--- config.mk ---
export PLATFORM = asap7
export DESIGN_NAME = pe_tile_sequencer
export DESIGN_NICKNAME = d
export VERILOG_FILES = /design/src/rtl/pe_tile_sequencer.sv
export SDC_FILE = /design/constraint.sdc
export NUM_CORES = 1
export LEC_CHECK = 0
export CORE_UTILIZATION = 50
export CORNER = TC
export DETAILED_ROUTE_END_ITERATION = 10
export DONT_BUFFER_PORTS = 1
export GPL_TIMING_DRIVEN = 0
export HOLD_SLACK_MARGIN = 2.0
export PLACE_DENSITY_LB_ADDON = 0.25
export SLEW_MARGIN = 20
export SYNTH_ARGS = -nofsm -noshare
export SYNTH_HDL_FRONTEND = slang
export SYNTH_SLANG_ARGS = --single-unit
export TNS_END_PERCENT = 10
--- constraint.sdc ---
# times in ps, capacitances in fF
create_clock -name clk -period 340 [get_ports clk]
set_clock_uncertainty 5 [all_clocks]
set_input_delay 68 -clock clk [delete_from_list [all_inputs] [get_ports clk]]
set_output_delay 68 -clock clk [all_outputs]
set_load 2 [all_outputs]
--- src/rtl/pe_tile_sequencer.sv ---
`default_nettype none
// ============================================================================
// Module   : pe_tile_sequencer
// Purpose  : Loop controller for one PE with double-buffered activation/weight
//            RFs and two psum ports; define PE_TILE_SEQ_PERF_CNT_EN to add the
//            stall_cycles counter output.
// Revision : 1.0 - initial release
// ============================================================================
module pe_tile_sequencer #(
  parameter int ACTV_ADDR_BITWIDTH = 2,
  parameter int WGT_ADDR_BITWIDTH  = 2,
  parameter int PSUM_ADDR_BITWIDTH = 2,
  parameter int TILE_BITWIDTH      = 8
) (
  input  logic                          clk,
  input  logic                          reset,
  input  logic                          start,
  input  logic [ACTV_ADDR_BITWIDTH:0]   cfg_k,
  input  logic [PSUM_ADDR_BITWIDTH:0]   cfg_n,
  input  logic [TILE_BITWIDTH-1:0]      cfg_tiles,
  input  logic                          fill_done,
  output logic                          fill_req,
  output logic                          busy,
  output logic                          done,
  output logic                          MAC_en,
  output logic                          actv_sel,
  output logic                          wgt_sel,
  output logic [ACTV_ADDR_BITWIDTH-1:0] actv_r_addr,
  output logic [WGT_ADDR_BITWIDTH-1:0]  wgt_r_addr,
  output logic                          psum_en,
  output logic [PSUM_ADDR_BITWIDTH-1:0] psum_addr,
  output logic [PSUM_ADDR_BITWIDTH-1:0] psum_write_addr
`ifdef PE_TILE_SEQ_PERF_CNT_EN
  ,
  output logic [15:0]                   stall_cycles
`endif
);

  localparam int c_KW = ACTV_ADDR_BITWIDTH;
  localparam int c_PW = PSUM_ADDR_BITWIDTH;
  localparam int c_TW = TILE_BITWIDTH;

  localparam logic [2:0] c_ST_IDLE  = 3'd0;
  localparam logic [2:0] c_ST_FILL0 = 3'd1;
  localparam logic [2:0] c_ST_RUN   = 3'd2;
  localparam logic [2:0] c_ST_STALL = 3'd3;
  localparam logic [2:0] c_ST_DONE  = 3'd4;

  logic [2:0]      r_state, w_state_nxt;
  logic [c_KW:0]   r_cfg_k, w_cfg_k_nxt;
  logic [c_PW:0]   r_cfg_n, w_cfg_n_nxt;
  logic [c_TW-1:0] r_cfg_tiles, w_cfg_tiles_nxt;
  logic [c_KW-1:0] r_k, w_k_nxt;
  logic [c_PW-1:0] r_o, w_o_nxt;
  logic [c_TW-1:0] r_t, w_t_nxt;
  logic            r_next_ready, w_next_ready_nxt;
  logic            r_fill_req, w_fill_req_nxt;
  logic            r_busy, w_busy_nxt;
  logic            r_done, w_done_nxt;
  logic            r_mac_en, w_mac_en_nxt;
  logic            r_sel, w_sel_nxt;
  logic            r_psum_en, w_psum_en_nxt;

  logic w_k_last, w_o_last, w_t_last, w_tile_end, w_have_next, w_swap, w_more_fills;

  assign w_k_last     = ({1'b0, r_k} == r_cfg_k - (c_KW+1)'(1));
  assign w_o_last     = ({1'b0, r_o} == r_cfg_n - (c_PW+1)'(1));
  assign w_t_last     = (r_t == r_cfg_tiles - c_TW'(1));
  assign w_tile_end   = w_k_last & w_o_last;
  assign w_have_next  = r_next_ready | fill_done;
  // Another fill is wanted only if a tile beyond the one being swapped in remains.
  assign w_more_fills = (({1'b0, r_t} + (c_TW+1)'(2)) < {1'b0, r_cfg_tiles});
  assign w_swap       = ((r_state == c_ST_RUN) & w_tile_end & ~w_t_last & w_have_next) |
                        ((r_state == c_ST_STALL) & fill_done);

  always_ff @(posedge clk) begin
    if (reset) begin
      r_state      <= c_ST_IDLE;
      r_cfg_k      <= '0;
      r_cfg_n      <= '0;
      r_cfg_tiles  <= '0;
      r_k          <= '0;
      r_o          <= '0;
      r_t          <= '0;
      r_next_ready <= 1'b0;
      r_fill_req   <= 1'b0;
      r_busy       <= 1'b0;
      r_done       <= 1'b0;
      r_mac_en     <= 1'b0;
      r_sel        <= 1'b0;
      r_psum_en    <= 1'b0;
    end else begin
      r_state      <= w_state_nxt;
      r_cfg_k      <= w_cfg_k_nxt;
      r_cfg_n      <= w_cfg_n_nxt;
      r_cfg_tiles  <= w_cfg_tiles_nxt;
      r_k          <= w_k_nxt;
      r_o          <= w_o_nxt;
      r_t          <= w_t_nxt;
      r_next_ready <= w_next_ready_nxt;
      r_fill_req   <= w_fill_req_nxt;
      r_busy       <= w_busy_nxt;
      r_done       <= w_done_nxt;
      r_mac_en     <= w_mac_en_nxt;
      r_sel        <= w_sel_nxt;
      r_psum_en    <= w_psum_en_nxt;
    end
  end

  always_comb begin
    w_state_nxt = r_state;
    case (r_state)
      c_ST_IDLE:  if (start) w_state_nxt = c_ST_FILL0;
      c_ST_FILL0: if (fill_done) w_state_nxt = c_ST_RUN;
      c_ST_RUN: begin
        if (w_tile_end) begin
          if (w_t_last)         w_state_nxt = c_ST_DONE;
          else if (!w_have_next) w_state_nxt = c_ST_STALL;
        end
      end
      c_ST_STALL: if (fill_done) w_state_nxt = c_ST_RUN;
      c_ST_DONE:  w_state_nxt = c_ST_IDLE;
      default:    w_state_nxt = c_ST_IDLE;
    endcase
  end

  // Next values of every registered output; swaps are applied last so they win.
  always_comb begin
    w_cfg_k_nxt      = r_cfg_k;
    w_cfg_n_nxt      = r_cfg_n;
    w_cfg_tiles_nxt  = r_cfg_tiles;
    w_k_nxt          = r_k;
    w_o_nxt          = r_o;
    w_t_nxt          = r_t;
    w_next_ready_nxt = r_next_ready;
    w_fill_req_nxt   = r_fill_req;
    w_busy_nxt       = r_busy;
    w_done_nxt       = 1'b0;
    w_mac_en_nxt     = r_mac_en;
    w_sel_nxt        = r_sel;
    w_psum_en_nxt    = r_psum_en;
    case (r_state)
      c_ST_IDLE: begin
        if (start) begin
          w_cfg_k_nxt      = (cfg_k == '0) ? (c_KW+1)'(1) : cfg_k;
          w_cfg_n_nxt      = (cfg_n == '0) ? (c_PW+1)'(1) : cfg_n;
          w_cfg_tiles_nxt  = (cfg_tiles == '0) ? c_TW'(1) : cfg_tiles;
          w_busy_nxt       = 1'b1;
          w_fill_req_nxt   = 1'b1;
          w_next_ready_nxt = 1'b0;
        end
      end
      c_ST_FILL0: begin
        if (fill_done) begin
          w_sel_nxt      = ~r_sel;
          w_k_nxt        = '0;
          w_o_nxt        = '0;
          w_t_nxt        = '0;
          w_mac_en_nxt   = 1'b1;
          w_fill_req_nxt = (r_cfg_tiles > c_TW'(1));
        end
      end
      c_ST_RUN: begin
        if (fill_done) w_next_ready_nxt = 1'b1;
        if (w_tile_end) begin
          if (w_t_last) begin
            w_mac_en_nxt = 1'b0;
            w_done_nxt   = 1'b1;
          end else if (!w_have_next) begin
            w_mac_en_nxt = 1'b0;
          end
        end else if (w_k_last) begin
          w_k_nxt = '0;
          w_o_nxt = r_o + c_PW'(1);
        end else begin
          w_k_nxt = r_k + c_KW'(1);
        end
      end
      c_ST_STALL: if (fill_done) w_mac_en_nxt = 1'b1;
      c_ST_DONE:  w_busy_nxt = 1'b0;
      default: ;
    endcase
    if (w_swap) begin
      w_sel_nxt        = ~r_sel;
      w_psum_en_nxt    = ~r_psum_en;
      w_t_nxt          = r_t + c_TW'(1);
      w_k_nxt          = '0;
      w_o_nxt          = '0;
      w_next_ready_nxt = 1'b0;
      w_fill_req_nxt   = w_more_fills;
    end
  end

  assign fill_req        = r_fill_req;
  assign busy            = r_busy;
  assign done            = r_done;
  assign MAC_en          = r_mac_en;
  assign actv_sel        = r_sel;
  assign wgt_sel         = r_sel;
  assign actv_r_addr     = r_k;
  assign wgt_r_addr      = WGT_ADDR_BITWIDTH'(r_k);
  assign psum_en         = r_psum_en;
  assign psum_addr       = r_o;
  assign psum_write_addr = r_o;

`ifdef PE_TILE_SEQ_PERF_CNT_EN
  logic [15:0] r_stall_cycles;

  always_ff @(posedge clk) begin
    if (reset) begin
      r_stall_cycles <= '0;
    end else if ((r_state == c_ST_IDLE) && start) begin
      r_stall_cycles <= '0;
    end else if (((r_state == c_ST_FILL0) || (r_state == c_ST_STALL)) &&
                 (r_stall_cycles != 16'hFFFF)) begin
      r_stall_cycles <= r_stall_cycles + 16'd1;
    end
  end

  assign stall_cycles = r_stall_cycles;
`endif

endmodule
`default_nettype wire
--- asap7_excerpts/config.mk ---
# Excerpt of asap7/config.mk
# The design's config.mk overrides what is set with ?=.
export DONT_USE_CELLS          = *x1p*_ASAP7* *xp*_ASAP7*
export DONT_USE_CELLS          += SDF* ICG*
export PLACE_DENSITY ?= 0.60
export MIN_ROUTING_LAYER       ?= M2
export MIN_CLK_ROUTING_LAYER   ?= M4
export MAX_ROUTING_LAYER       ?= M7
--- asap7_excerpts/tech.lef ---
# Excerpt of asap7/lef/asap7_tech_1x_201209.lef
LAYER M2
  TYPE ROUTING ;
  DIRECTION HORIZONTAL ;
  WIDTH 0.018 ;
  PITCH 0.045 0.036 ;
END M2
LAYER M3
  TYPE ROUTING ;
  DIRECTION VERTICAL ;
  PITCH 0.036 ;
  WIDTH 0.018 ;
END M3
LAYER M4
  TYPE ROUTING ;
  DIRECTION HORIZONTAL ;
  PITCH 0.048 ;
  WIDTH 0.024 ;
END M4
LAYER M5
  TYPE ROUTING ;
  DIRECTION VERTICAL ;
  PITCH 0.048 ;
  WIDTH 0.024 ;
END M5
LAYER M6
  TYPE ROUTING ;
  DIRECTION HORIZONTAL ;
  PITCH 0.064 ;
  WIDTH 0.032 ;
END M6
LAYER M7
  TYPE ROUTING ;
  DIRECTION VERTICAL ;
  PITCH 0.064 ;
  WIDTH 0.032 ;
  TYPE ROUTING ;
  DIRECTION VERTICAL ;
END M7
# Excerpt of asap7/lef/asap7sc7p5t_28_R_1x_220121a.lef
SITE asap7sc7p5t
  CLASS CORE ;
  SIZE 0.054 BY 0.270 ;
END asap7sc7p5t
--- asap7_excerpts/setRC.tcl ---
# Excerpt of asap7/setRC.tcl
# kohm/um and fF/um, for estimates until the routed wires are extracted.
set_layer_rc -layer M2 -resistance 4.62311E-02 -capacitance 1.84542E-01
set_layer_rc -layer M3 -resistance 3.63251E-02 -capacitance 1.53955E-01
set_layer_rc -layer M4 -resistance 2.03083E-02 -capacitance 1.89434E-01
set_layer_rc -layer M5 -resistance 1.93005E-02 -capacitance 1.71593E-01
set_layer_rc -layer M6 -resistance 1.18619E-02 -capacitance 1.76146E-01
set_layer_rc -layer M7 -resistance 1.25311E-02 -capacitance 1.47030E-01
set_wire_rc -signal -resistance 3.23151E-02 -capacitance 1.73323E-01
set_wire_rc -clock -resistance 5.13971E-02 -capacitance 1.44549E-01
--- asap7_excerpts/cells.lib ---
/* An excerpt, not the whole library; the values are those that the flow read. It holds, for a
   selection of cell families, the type with the most instances after synthesis of run 1. Some cells
   of the worst setup path after synthesis of run 1 are included. Delay tables are given for some
   arcs of that path, cut to the rows and columns near its slews and loads. Where several tables fit
   an arc's edges, the slowest sets its delay; tables that set no delay on this path are left out.
   The other tables are samples, cut to their first index points. Units and nominal conditions, the
   same in each file, are given once. Everything else is left out. */
/* asap7/lib/NLDM/asap7sc7p5t_AO_RVT_TT_nldm_211120.lib.gz */
library (asap7sc7p5t_AO_RVT_TT_nldm_211120) {
  delay_model : table_lookup;
  capacitive_load_unit (1,ff);
  leakage_power_unit : "1pW";
  time_unit : "1ps";
  voltage_unit : "1V";
  nom_temperature : 25;
  nom_voltage : 0.7;
  operating_conditions (PVT_0P7V_25C) {
    process : 1;
    temperature : 25;
    voltage : 0.7;
  }
  lu_table_template (delay_template_7x7_x1) {
    variable_1 : input_net_transition;
    variable_2 : total_output_net_capacitance;
  }
  cell (AO21x1_ASAP7_75t_R) {
    area : 0.08748;
    pin (Y) {
      direction : output;
      function : "(A1 * A2) + (B)";
      timing () {
        related_pin : "A1";
        timing_sense : positive_unate;
        timing_type : combinational;
        cell_fall (delay_template_7x7_x1) {
          index_1 ("10, 20, 40");
          index_2 ("0.72, 1.44");
          values ( \
            "21.1685, 24.2102", \
            "24.4273, 27.4572", \
            "29.9196, 33.0527" \
          );
        }
      }
    }
    pin (A1) {
      direction : input;
      capacitance : 0.556025;
    }
    pin (A2) {
      direction : input;
      capacitance : 0.57002;
    }
    pin (B) {
      direction : input;
      capacitance : 0.570737;
    }
  }
}
/* asap7/lib/NLDM/asap7sc7p5t_INVBUF_RVT_TT_nldm_220122.lib.gz */
library (asap7sc7p5t_INVBUF_RVT_TT_nldm_211120) {
  lu_table_template (delay_template_7x7_x1) {
    variable_1 : input_net_transition;
    variable_2 : total_output_net_capacitance;
  }
  cell (INVx1_ASAP7_75t_R) {
    area : 0.04374;
    leakage_power () {
      value : 51.1588;
    }
    pin (Y) {
      direction : output;
      function : "!A";
      timing () {
        related_pin : "A";
        timing_sense : negative_unate;
        timing_type : combinational;
        cell_rise (delay_template_7x7_x1) {
          index_1 ("20, 40, 80");
          index_2 ("1.44, 2.88");
          values ( \
            "15.2686, 21.1646", \
            "20.6986, 28.2361", \
            "28.1233, 38.7407" \
          );
        }
      }
    }
    pin (A) {
      direction : input;
      capacitance : 0.619928;
    }
  }
}
/* asap7/lib/NLDM/asap7sc7p5t_OA_RVT_TT_nldm_211120.lib.gz */
library (asap7sc7p5t_OA_RVT_TT_nldm_211120) {
  lu_table_template (delay_template_7x7_x1) {
    variable_1 : input_net_transition;
    variable_2 : total_output_net_capacitance;
  }
  power_lut_template (power_template_7x7_x1) {
    variable_1 : input_transition_time;
    variable_2 : total_output_net_capacitance;
  }
  cell (OA211x2_ASAP7_75t_R) {
    area : 0.11664;
    leakage_power () {
      value : 158.446;
    }
    pin (Y) {
      direction : output;
      function : "(A1 * B * C) + (A2 * B * C)";
      timing () {
        related_pin : "C";
        timing_sense : positive_unate;
        timing_type : combinational;
        when : "(A1 * A2 * B)";
        cell_fall (delay_template_7x7_x1) {
          index_1 ("5, 10, 20");
          index_2 ("1.44, 2.88");
          values ( \
            "37.0058, 41.0607", \
            "38.6479, 42.7264", \
            "42.104, 46.1781" \
          );
        }
      }
      internal_power () {
        related_pin : "C";
        when : "(!A1 * A2 * B)";
        rise_power (power_template_7x7_x1) {
          index_1 ("5, 10, 20");
          index_2 ("1.44, 2.88, 5.76");
          values ( \
            "0.182451, 0.188444, 0.196101", \
            "0.18054, 0.186668, 0.194851", \
            "0.179179, 0.184837, 0.192528" \
          );
        }
      }
    }
    pin (A1) {
      direction : input;
      capacitance : 0.488092;
    }
    pin (A2) {
      direction : input;
      capacitance : 0.516908;
    }
    pin (B) {
      direction : input;
      capacitance : 0.393812;
    }
    pin (C) {
      direction : input;
      capacitance : 0.404454;
    }
  }
}
/* asap7/lib/NLDM/asap7sc7p5t_SEQ_RVT_TT_nldm_220123.lib */
library (asap7sc7p5t_SEQ_RVT_TT_nldm_220123) {
  power_lut_template (passive_power_template_7x1) {
    variable_1 : input_transition_time;
  }
  cell (DFFHQNx1_ASAP7_75t_R) {
    area : 0.2916;
    leakage_power () {
      value : 229.737;
    }
    pin (QN) {
      direction : output;
      function : "IQN";
    }
    pin (CLK) {
      direction : input;
      capacitance : 0.474736;
      internal_power () {
        when : "(!D * !QN)";
        fall_power (passive_power_template_7x1) {
          index_1 ("5, 10, 20");
          values ( \
            "0.573837, 0.570405, 0.564506" \
          );
        }
      }
    }
    pin (D) {
      direction : input;
      capacitance : 0.558822;
    }
    ff (IQN,IQNN) {
      clocked_on : "CLK";
      next_state : "!D";
    }
  }
}
/* asap7/lib/NLDM/asap7sc7p5t_SIMPLE_RVT_TT_nldm_211120.lib.gz */
library (asap7sc7p5t_SIMPLE_RVT_TT_nldm_211120) {
  lu_table_template (delay_template_7x7_x1) {
    variable_1 : input_net_transition;
    variable_2 : total_output_net_capacitance;
  }
  cell (AND3x1_ASAP7_75t_R) {
    area : 0.08748;
    leakage_power () {
      value : 100.76;
    }
    pin (Y) {
      direction : output;
      function : "(A * B * C)";
    }
    pin (A) {
      direction : input;
      capacitance : 0.589755;
    }
    pin (B) {
      direction : input;
      capacitance : 0.553015;
    }
    pin (C) {
      direction : input;
      capacitance : 0.55229;
    }
  }
  cell (FAx1_ASAP7_75t_R) {
    area : 0.20412;
    pin (CON) {
      direction : output;
      function : "(!A * !B) + (!A * !CI) + (!B * !CI)";
      timing () {
        related_pin : "CI";
        timing_sense : negative_unate;
        timing_type : combinational;
        when : "(A * !B)";
        cell_fall (delay_template_7x7_x1) {
          index_1 ("5, 10, 20");
          index_2 ("0.72, 1.44");
          values ( \
            "14.1164, 18.3907", \
            "15.781, 20.0678", \
            "18.8853, 23.1991" \
          );
        }
      }
    }
    pin (SN) {
      direction : output;
      function : "(A * B * !CI) + (A * !B * CI) + (!A * B * CI) + (!A * !B * !CI)";
    }
    pin (A) {
      direction : input;
      capacitance : 1.82696;
    }
    pin (B) {
      direction : input;
      capacitance : 1.99671;
    }
    pin (CI) {
      direction : input;
      capacitance : 1.49446;
    }
  }
}
### Word-level counts from Yosys, hierarchy flattened

Cells that the tools add are included.

* bits of input ports: 18
* register bits after elaboration: 36

* reduce and logical (&&, ||, !) cells: 23
* multiplexer cells: 35
* add/sub/neg operators: 7
* order comparisons: 2
* bitwise gates (word level): 12
* equality and inequality tests: 17

Operator list (number)
* 2-to-1 mux 8 bit: 4
* 2-to-1 mux 3 bit: 7
* 2-to-1 mux 1 bit: 12
* inequality test 2 bit, second input constant: 6
* AND reduction 4 bit: 3
* nonzero test 2 bit: 6
* 2-to-1 mux 2 bit: 5
* adder 8 x 2 -> 9 bit, second input constant: 1
* logical NOT 3 bit: 3
* < comparator 9 x 8 -> 1 bit: 1
* inequality test 3 bit, second input constant: 3
* case mux 3 bit (3 select lines): 1
* AND reduction 3 bit: 3
* adder 8 x 1 -> 8 bit, second input constant: 1
* equality test 8 bit: 1
* greater-than comparator 8 x 1 -> 1 bit, second input constant: 1
* logical NOT 8 bit: 1
* case mux 1 bit (2 select lines): 4
* case mux 2 bit (2 select lines): 2
* subtractor 8 x 1 -> 8 bit, second input constant: 1
* equality test 2 x 3 -> 1 bit: 2
* equality test 3 x 2 -> 1 bit, second input constant: 2
* AND reduction 2 bit: 3
* subtractor 3 x 1 -> 3 bit, second input constant: 2
* other kinds (10): 21

### Logic depth before layout (Yosys ltp)

Gate-level depths: netlist of run 1.

* depth in word-level cells: 9
* mapped depth: 10

### Worst setup path before layout of run 1

OpenSTA, ideal clock, no wires.

* path type: flip-flop to flip-flop
* from: reg r_t[1]
* to: reg r_fill_req, in the netlist fill_req
* path slack: -32.0 ps
* arrival: 349.1 ps
* cell stages (with the launch flop): 11
* period minus slack after synthesis: 372.0 ps
* library setup time: 17.9 ps
* buffers on the path: 1
* path through: DFFHQNx1 > BUFx2 > OR4x1 > OR3x1 > INVx1 > FAx1 > INVx1 > OA211x2 > AO21x1 > OAI22x1 > OA21x2

* cells in the longest elaborated chain, start to end: 7
* elaborated cells on any way between the ends: 12
* classes of those cells: 1 x add/sub; 1 x order compare; 3 x eq/ne; 1 x mux; 4 x bitwise; 2 x reduce/logical

Ends and longest elaborated chain
* start, declared: line 55 `logic [c_TW-1:0] r_t, w_t_nxt;`
* start signal, assigned: line 99 `r_t <= w_t_nxt;`
* branches (longest 7 deep; another with adder 8 x 2 -> 9 bit)
* end signal, assigned: line 101 `r_fill_req <= w_fill_req_nxt;`
* end, declared: line 57 `logic r_fill_req, w_fill_req_nxt;`

Several ways; the timed one is not identified.
A chain may end at the register's enable or synchronous reset.

### Final worst setup path of run 1

* from: reg r_cfg_tiles[2]
* to: reg r_o[0], in the netlist psum_addr[0]

* cells in the longest elaborated chain, start to end: 7

Ends and longest elaborated chain
* start, declared: line 52 `logic [c_TW-1:0] r_cfg_tiles, w_cfg_tiles_nxt;`
* start signal, assigned: line 96 `r_cfg_tiles <= w_cfg_tiles_nxt;`
* subtractor 8 x 1 -> 8 bit: line 68 `assign w_t_last = (r_t == r_cfg_tiles - c_TW'(1));`
* equality test 8 bit: line 68
* inverter 1 bit: line 73 `assign w_swap = ((r_state == c_ST_RUN) & w_tile_end & ~w_t_last & w_have_next) |`
* bitwise AND 1 bit (2 in series): line 73
* OR 1 bit: line 73
* OR reduction 2 bit (no source line)
* end signal, assigned: line 98 `r_o <= w_o_nxt;`
* end, declared: line 54 `logic [c_PW-1:0] r_o, w_o_nxt;`

Every way passes these cells.

### Cells and area after synthesis of run 1, for the excerpt's cell types

Instances and area
* DFFHQNx1: number 36, area 10.498 um^2
* INVx1: number 35, area 1.531 um^2
* OA211x2: number 25, area 2.916 um^2
* AND3x1: number 17, area 1.487 um^2
* AO21x1: number 16, area 1.400 um^2
* FAx1: number 1, area 0.204 um^2
* other types (29): number 152, area 16.402 um^2
* total: number 282, area 34.438 um^2

### Cell delays on the worst setup path before layout of run 1

OpenSTA, ideal clock, no wires.

* path type: flip-flop to flip-flop
* launch clock arrival: 0.0 ps

Arc by arc
* DFFHQNx1: timing arc CLK to QN, edges rise to fall, slew at the input 0.0 ps, fanout 3, load capacitance 2.51 fF, cell delay 55.1 ps, arrival at the output 55.1 ps
* BUFx2: timing arc A to Y, edges fall to fall, slew at the input 32.4 ps, fanout 10, load capacitance 6.74 fF, cell delay 37.8 ps, arrival at the output 92.9 ps
* OR4x1: timing arc A to Y, edges fall to fall, slew at the input 27.2 ps, fanout 8, load capacitance 4.29 fF, cell delay 53.0 ps, arrival at the output 145.9 ps
* OR3x1: timing arc C to Y, edges fall to fall, slew at the input 38.0 ps, fanout 4, load capacitance 2.20 fF, cell delay 41.3 ps, arrival at the output 187.1 ps
* INVx1: timing arc A to Y, edges fall to rise, slew at the input 22.4 ps, fanout 1, load capacitance 1.49 fF, cell delay 16.2 ps, arrival at the output 203.3 ps
* FAx1: timing arc CI to CON, edges rise to fall, slew at the input 18.9 ps, fanout 1, load capacitance 0.95 fF, cell delay 19.9 ps, arrival at the output 223.2 ps
* FAx1: timing arc CON to SN, edges fall to rise, slew at the input 30.9 ps, fanout 1, load capacitance 0.62 fF, cell delay 18.6 ps, arrival at the output 241.9 ps
* INVx1: timing arc A to Y, edges rise to fall, slew at the input 38.1 ps, fanout 1, load capacitance 0.40 fF, cell delay 11.0 ps, arrival at the output 252.9 ps
* OA211x2: timing arc C to Y, edges fall to fall, slew at the input 11.7 ps, fanout 1, load capacitance 0.55 fF, cell delay 36.7 ps, arrival at the output 289.6 ps
* AO21x1: timing arc A1 to Y, edges fall to fall, slew at the input 12.5 ps, fanout 1, load capacitance 0.98 fF, cell delay 23.1 ps, arrival at the output 312.7 ps
* OAI22x1: timing arc B1 to Y, edges fall to rise, slew at the input 11.6 ps, fanout 1, load capacitance 0.58 fF, cell delay 13.4 ps, arrival at the output 326.0 ps
* OA21x2: timing arc A2 to Y, edges rise to rise, slew at the input 20.9 ps, fanout 1, load capacitance 0.56 fF, cell delay 23.1 ps, arrival at the output 349.1 ps

* arrival: 349.1 ps
* required time: 317.1 ps
* path slack: -32.0 ps

==> results of run 1 <==
-- power breakdown --
part           total, mW  internal, mW  switching [mW]  leakage [nW]
combinational      0.305         0.158           0.147          25.9
clock             0.0715        0.0302          0.0413         0.716
sequential         0.203         0.174          0.0282          8.03
-- flip-flops by register name, indices dropped and copies added (netlist names) --
name and flops:
MAC_en 1, actv_r_addr 2, actv_sel 1, busy 1, done 1, fill_req 1
psum_addr 2, psum_en 1, r_cfg_k 3, r_cfg_n 3, r_cfg_tiles 8, r_next_ready 1
r_state 3, r_t 8
-- stage by stage --
step	TNS [ps]	instances
after floorplan	-40.6	282
after global placement	-250	342
after detailed placement	-265	342
after CTS	-202	359
after global routing	-294	359
final	-155	359
-- placed cells by master (no fill, tap or decap), types with 2 or more instances in the layout --
cell type,count
AND2x2,11
OR2x2,12
BUFx2,18
OA211x2,25
AOI211x1,3
OR4x1,4
NOR2x1,11
XNOR2x2,9
AO22x1,2
DFFHQNx1,36
INVx1,35
AO21x1,16
AO32x1,4
OR3x1,13
AND5x1,3
XOR2x2,7
AND3x1,17
NAND2x1,17
OAI22x1,2
OAI21x1,7
OR5x1,3
OA22x2,3
BUFx6f,5
BUFx3,8
OA21x2,13
AND4x1,3
-- cells in the mapped netlist, drive strengths merged (2+ instances only) --
| master | number | area share (%) |
|---|---|---|
| AND2 | 12 | 3.2 |
| AND3 | 17 | 4.3 |
| AND4 | 4 | 1.2 |
| AND5 | 3 | 1.0 |
| AO21 | 17 | 4.4 |
| AO22 | 2 | 0.76 |
| AO32 | 4 | 1.4 |
| AOI211 | 3 | 1.5 |
| BUF | 15 | 3.8 |
| DFFHQN | 36 | 30 |
| INV | 36 | 4.6 |
| NAND2 | 17 | 4.3 |
| NOR2 | 11 | 2.8 |
| OA21 | 13 | 3.9 |
| OA211 | 25 | 8.5 |
| OA22 | 3 | 1.3 |
| OAI21 | 7 | 2.4 |
| OAI22 | 2 | 0.85 |
| OR2 | 12 | 3.0 |
| OR3 | 13 | 3.3 |
| OR4 | 5 | 1.5 |
| OR5 | 3 | 1.0 |
| XNOR2 | 9 | 4.2 |
| XOR2 | 7 | 3.3 |
-- final timing paths --
| check | start | end | slack, ps | cells after the start |
|---|---|---|---|---|
| setup / recovery | r_cfg_tiles[2] | psum_addr[0] | -18 | 9 |
| hold / removal | reset | MAC_en | 18 | 2 |
| setup reg to reg | r_cfg_tiles[2] | psum_addr[0] | -18 | 9 |
| hold reg to reg | r_next_ready | r_next_ready | 61 | 2 |
-- logic make-up (layout without fill, tap and decap cells) --
logic type      after synthesis  in the layout  share of synthesized area, %
simple gates                 98             98                          26.2
compound gates               80             80                          26.8
buf+inv                      51             68                          8.43
flops                        36             36                          30.5
xor+xnor                     16             16                          7.45
fa+ha+maj                     1              1                         0.593
-- metal layers --
metal	vias to the layer above	routed length, µm	track usage (%)
M1	1020	-	-
M2	1421	265	17.9
M3	140	318	15.2
M4	23	59	2.62
M5	0	24	2.61
M6	0	0	0
M7	-	0	0
-- repair_timing --
action                                  CTS  global route
setup buffers                             9             0
hold buffers                              1             0
endpoints found under the setup margin   14            16
hold endpoints to repair                  2             0
pin swaps                                 7             4
gates resized for setup                   1             1
-- layout make-up --
cell class,count,area [µm²],area share [%]
Multi-Input combinational cell,195,21.1,55.6
Tap cell,60,1.75,4.62
Clock buffer,7,0.642,1.70
Timing Repair Buffer,10,0.919,2.43
Sequential cell,36,10.5,27.7
Inverter,36,1.59,4.20
Buffer,15,1.39,3.66
==> results by group, run 1 <==
Die
  • Core area: 66.9 µm²
  • Die area: 106 µm²
  • Die Y: 10.3 µm
  • Row count: 30
  • Die Width: 10.3 µm
  • Initial Util: 51.5%
  • I/O Pins: 33

Synth
  • Synthesis-stage register bit count: 36
  • YS warnings: 1
  • Syn nets: 301
  • Ys flop type: DFFHQNx1
  • Seq/Total Area, Yosys: 30.5%
  • Unique masters post-synth: 35
  • Ys async rst share: 0%
  • Avg Cell Area, Syn: 0.122 µm²
  • Synthesized area: 34.4 µm²
  • Post-synthesis cell count: 282

Route
  • Antenna Nets Post-Route: 0
  • TritonRoute pass-1 iters: 4
  • Initial drt markers: 41
  • Number of vias per cell: 7.25
  • Routed WL: 668 µm
  • DRC viols: 0
  • Via count: 2604
  • WL per Instance: 1.86 µm

Final layout
  • Layout area overhead: 9.86%
  • # nets final: 318
  • # diodes: 0
  • Share of layout cells above drive strength 1: 39.5%
  • Util after Layout: 56.5%
  • Layout fillers: 379
  • Post-Layout Inst Area: 37.8 µm²

Setup path
  • Max stage delay on crit path: 59 ps
  • Critical Path Sink Type: flop
  • Startpoint types: flop
  • CP Buf/Inv Count: 1
  • Crit-path max FO: 6
  • Cells along the critical path: BUFx6f, AND4x2, AND3x1, XNOR2x2, AOI211x1, AO211x2, OA21x2, AND2x4, OA211x2
  • Critical path's slowest cell: DFFHQNx1
  • Crit path max-delay family: compound AO/OA/AOI/OAI gates
  • CP Data Required Time: 377 ps
  • CP Class: flop to flop
  • Critical Path AT: 395 ps

Placed design
  • Pre-CTS WS: -47.1 ps
  • Post-DP Area: 36.2 µm²
  • DP Wirelength: 506 µm
  • Final GP Congestion: 0.546
  • Port Buffers: 0

Run
  • Max-cap violation count: 0

STA
  • Slew headroom: 76.8%
  • Min Hold Slack: 18.1 ps
  • PnR worst setup slack: -17.9 ps
  • Final Max Slew Viols: 0
  • Min Tclk post-route: 358 ps
  • RSZ-0062 raised after global routing: true
  • Final Cycle Share: 105%
  • Max Clk Rate: 2.79 GHz
  • Worst slew pin tran: 74.1 ps
  • Setup violators final: 12
  • Fin. Hold Viols: 0

Clock network
  • Clock Sinks: 36
  • CTS Buf Count: 5
  • Clk Latency, worst-skew pair: 53 ps
  • Clock slew at reported path FFs: 34 ps
  • Clock Tree Root: BUFx2
  • CTS tree: built
  • CTS Buffer Depth: 2
  • H-Tree Depth: 2

Pwr
  • Peak supply drop: 3630 µV
  • P per Cell Area: 15300 nW/µm²
  • Pleak: 34.7 nW
  • Total power: 579 µW

Global routing
  • Gr ovfl total: 0
  • Largest net degree at the start of global routing: 11
  • First-pass GRT wire length: 1100 µm
  • GRT Total Usage: 7.87%
  • Vias in the first global route: 2299

Run status
  • Status: finished, violations left
  • Violated checks: negative setup slack

Hold path
  • Hold Crit Class: input pin to flop
Power figures use the tool's default switching activity.
==> run 2, diff against run 1 <==
Settings changed: CAP_MARGIN set to 25, CORE_ASPECT_RATIO set to 0.6, CORE_UTILIZATION 50 to 48.
==> results by group, run 2 (synthesis results as in run 1) <==
Setup path
  • Reg2reg end: psum_addr[0]
  • CP Class: flop to flop
  • Reg2reg path depth: 9 (unchanged)
  • CP Data Required Time: 380 ps (+3 ps)
  • Crit-path max FO: 6 (unchanged)
  • Critical Path Sink Type: flop
  • Startpoint types: flop
  • Worst R2R Setup Slack: -14 ps (+4 ps)
  • Reg2reg start: r_cfg_tiles[2]
  • Critical Path AT: 393 ps (-2 ps)

STA
  • RSZ-0062 raised after global routing: true
  • Max Clk Rate: 2.83 GHz (+1.2%)
  • Worst slew pin tran: 77.0 ps (+2.91 ps)
  • Min Tclk post-route: 354 ps (-4.14 ps)
  • Setup violators final: 14 (+2)
  • Post-route setup TNS: -111 ps (+44.8 ps)
  • Fin. Hold Viols: 0 (unchanged)
  • Final Max Slew Viols: 0 (unchanged)
  • Final Cycle Share: 104% (-1.2 points)
  • PnR worst setup slack: -13.8 ps (+4.14 ps)
  • Min Hold Slack: 19.0 ps (+0.888 ps)
  • Slew headroom: 75.9% (-0.91 points)

Die
  • Die Y: 8.56 µm (-17%)
  • Initial Util: 48.7% (-2.7 points)
  • I/O Pins: 33 (unchanged)
  • Row count: 24 (-20%)
  • Die Width: 12.9 µm (+26%)
  • Core area: 70.7 µm² (+5.6%)
  • Die area: 111 µm² (+4.4%)

Final layout
  • Regs by FF count: r_cfg_tiles x8, r_t x8
  • Layout area overhead: 11.6%
  • Most frequent cells in the layout: 35 x INVx1, 34 x DFFHQNx1, 25 x OA211x2
  • Share of layout cells above drive strength 1: 42.1% (+2.6 points)
  • Layout fillers: 374 (-1.3%)
  • Util after Layout: 54.4% (-2.2 points)
  • # diodes: 0 (unchanged)
  • # nets final: 327 (+2.8%)
  • Most common cell after layout, fill and taps aside: INVx1
  • Multi-input logic area: 21.1 µm² (unchanged)
  • Flip-flop and latch area: 10.5 µm² (+0.28%)

Pwr
  • P per Cell Area: 15400 nW/µm² (+0.62%)
  • Pleak: 36.8 nW (+6.2%)
  • Total power: 592 µW (+2.2%)
  • Peak supply drop: 4990 µV (+38%)

Clock network
  • Clk Latency, worst-skew pair: 55 ps (+3 ps)
  • CTS tree: built
  • CTS Buffer Depth: 2 (unchanged)
  • H-Tree Depth: 2 (unchanged)
  • CTS Buf Count: 5 (unchanged)
  • Clock Tree Root: BUFx4
  • Clock slew at reported path FFs: 20 ps (-14 ps)
  • Clock Sinks: 36 (unchanged)

Hold path
  • Hold wc startpoint: cfg_tiles[6]
  • Hold depth: 1 (-1)
  • Worst Hold End: r_cfg_tiles[6]
  • Hold Crit Class: input pin to flop

Global routing
  • Largest net degree at the start of global routing: 11 (unchanged)
  • GRT Total Usage: 8.11% (+0.24 points)
  • First-pass GRT wire length: 1140 µm (+3.9%)
  • Vias in the first global route: 2305 (+0.26%)
  • Gr ovfl total: 0 (unchanged)

Run
  • Max-cap violation count: 0 (unchanged)

Route
  • Via count: 2627 (+0.88%)
  • Number of vias per cell: 7.36 (+1.4%)
  • Initial drt markers: 56 (+37%)
  • Antenna Nets Post-Route: 0 (unchanged)
  • DRC viols: 0 (unchanged)
  • WL per Instance: 2.00 µm (+7.3%)
  • Routed WL: 713 µm (+6.7%)
  • TritonRoute pass-1 iters: 2 (-2)

Placed design
  • DP Wirelength: 544 µm (+7.5%)
  • Port Buffers: 0 (unchanged)
  • Pre-CTS WS: -56.2 ps (-9.10 ps)
  • Final GP Congestion: 0.542 (-0.82%)

Run status
  • Violated checks: negative setup slack
  • Status: finished, violations left
==> run 2: cell types whose count changed in the layout (fill, tap and decap cells not counted) <==
cell,delta
BUFx10,-1
BUFx2,-4
BUFx3,+9
BUFx4,+5
BUFx4f,+1
DFFHQNx1,-2
DFFHQNx2,+2
==> run 2: layout make-up <==
type                            count  share of cell area [%]
Sequential cell                    36                    27.4
Buffer                             15                    3.60
Multi-Input combinational cell    195                    54.8
Clock buffer                        8                    2.01
Inverter                           36                    4.14
Timing Repair Buffer               19                    4.44
Tap cell                           48                    3.64
==> run 2: worst max-delay path, cell delays in order, from the launching register on <==
cell and delay, ps:
DFFHQNx1 55, BUFx6f 20, AND4x2 40, AND3x1 29, XNOR2x2 37, AOI211x1 23, AO211x2 41, OA21x2 37
AND2x4 26, OA211x2 26
==> run 2: how the worst max path moves through the flow <==
stage,startpoint,slack [ps],end
floorplan,r_t[1],-27,fill_req
global route,r_cfg_tiles[2],-23,actv_r_addr[1]
finish,r_cfg_tiles[2],-14,psum_addr[0]
CTS,r_cfg_tiles[2],-17,psum_addr[0]
global placement,r_t[1],-53,fill_req
detailed placement,r_t[1],-56,fill_req
==> run 2: through the flow <==
| step | std cells | instance area (µm²) |
|---|---|---|
| after global placement | 330 | 35.9 |
| after detailed placement | 330 | 35.9 |
| after floorplan | 282 | 34.5 |
| after global routing | 357 | 38.4 |
| final | 357 | 38.4 |
| after CTS | 353 | 38.1 |
==> run 2: metal layers <==
metal  track usage (%)  vias to the layer above  routed length [µm]
M1                   -                     1039                   -
M6                   0                        0                   0
M7                   0                        -                   0
M5                1.67                        0                  10
M3                11.5                      201                 258
M2                22.9                     1369                 338
M4                4.28                       18                 106
==> run 2: timing repair <==
action	4_1_cts	5_1_grt
hold buffers	1	0
gates resized for setup	2	2
cloned	0	0
pin swaps	8	6
endpoints found under the hold margin	2	0
setup buffers	14	4
endpoints found under the setup margin	16	16
==> run 2: power by group <==
part | leakage (nW) | internal (mW) | total, mW | switching (mW)
combinational | 27.8 | 0.159 | 0.311 | 0.151
sequential | 8.14 | 0.175 | 0.203 | 0.0277
clock | 0.870 | 0.0377 | 0.0781 | 0.0404
total | 36.8 | 0.372 | 0.592 | 0.220
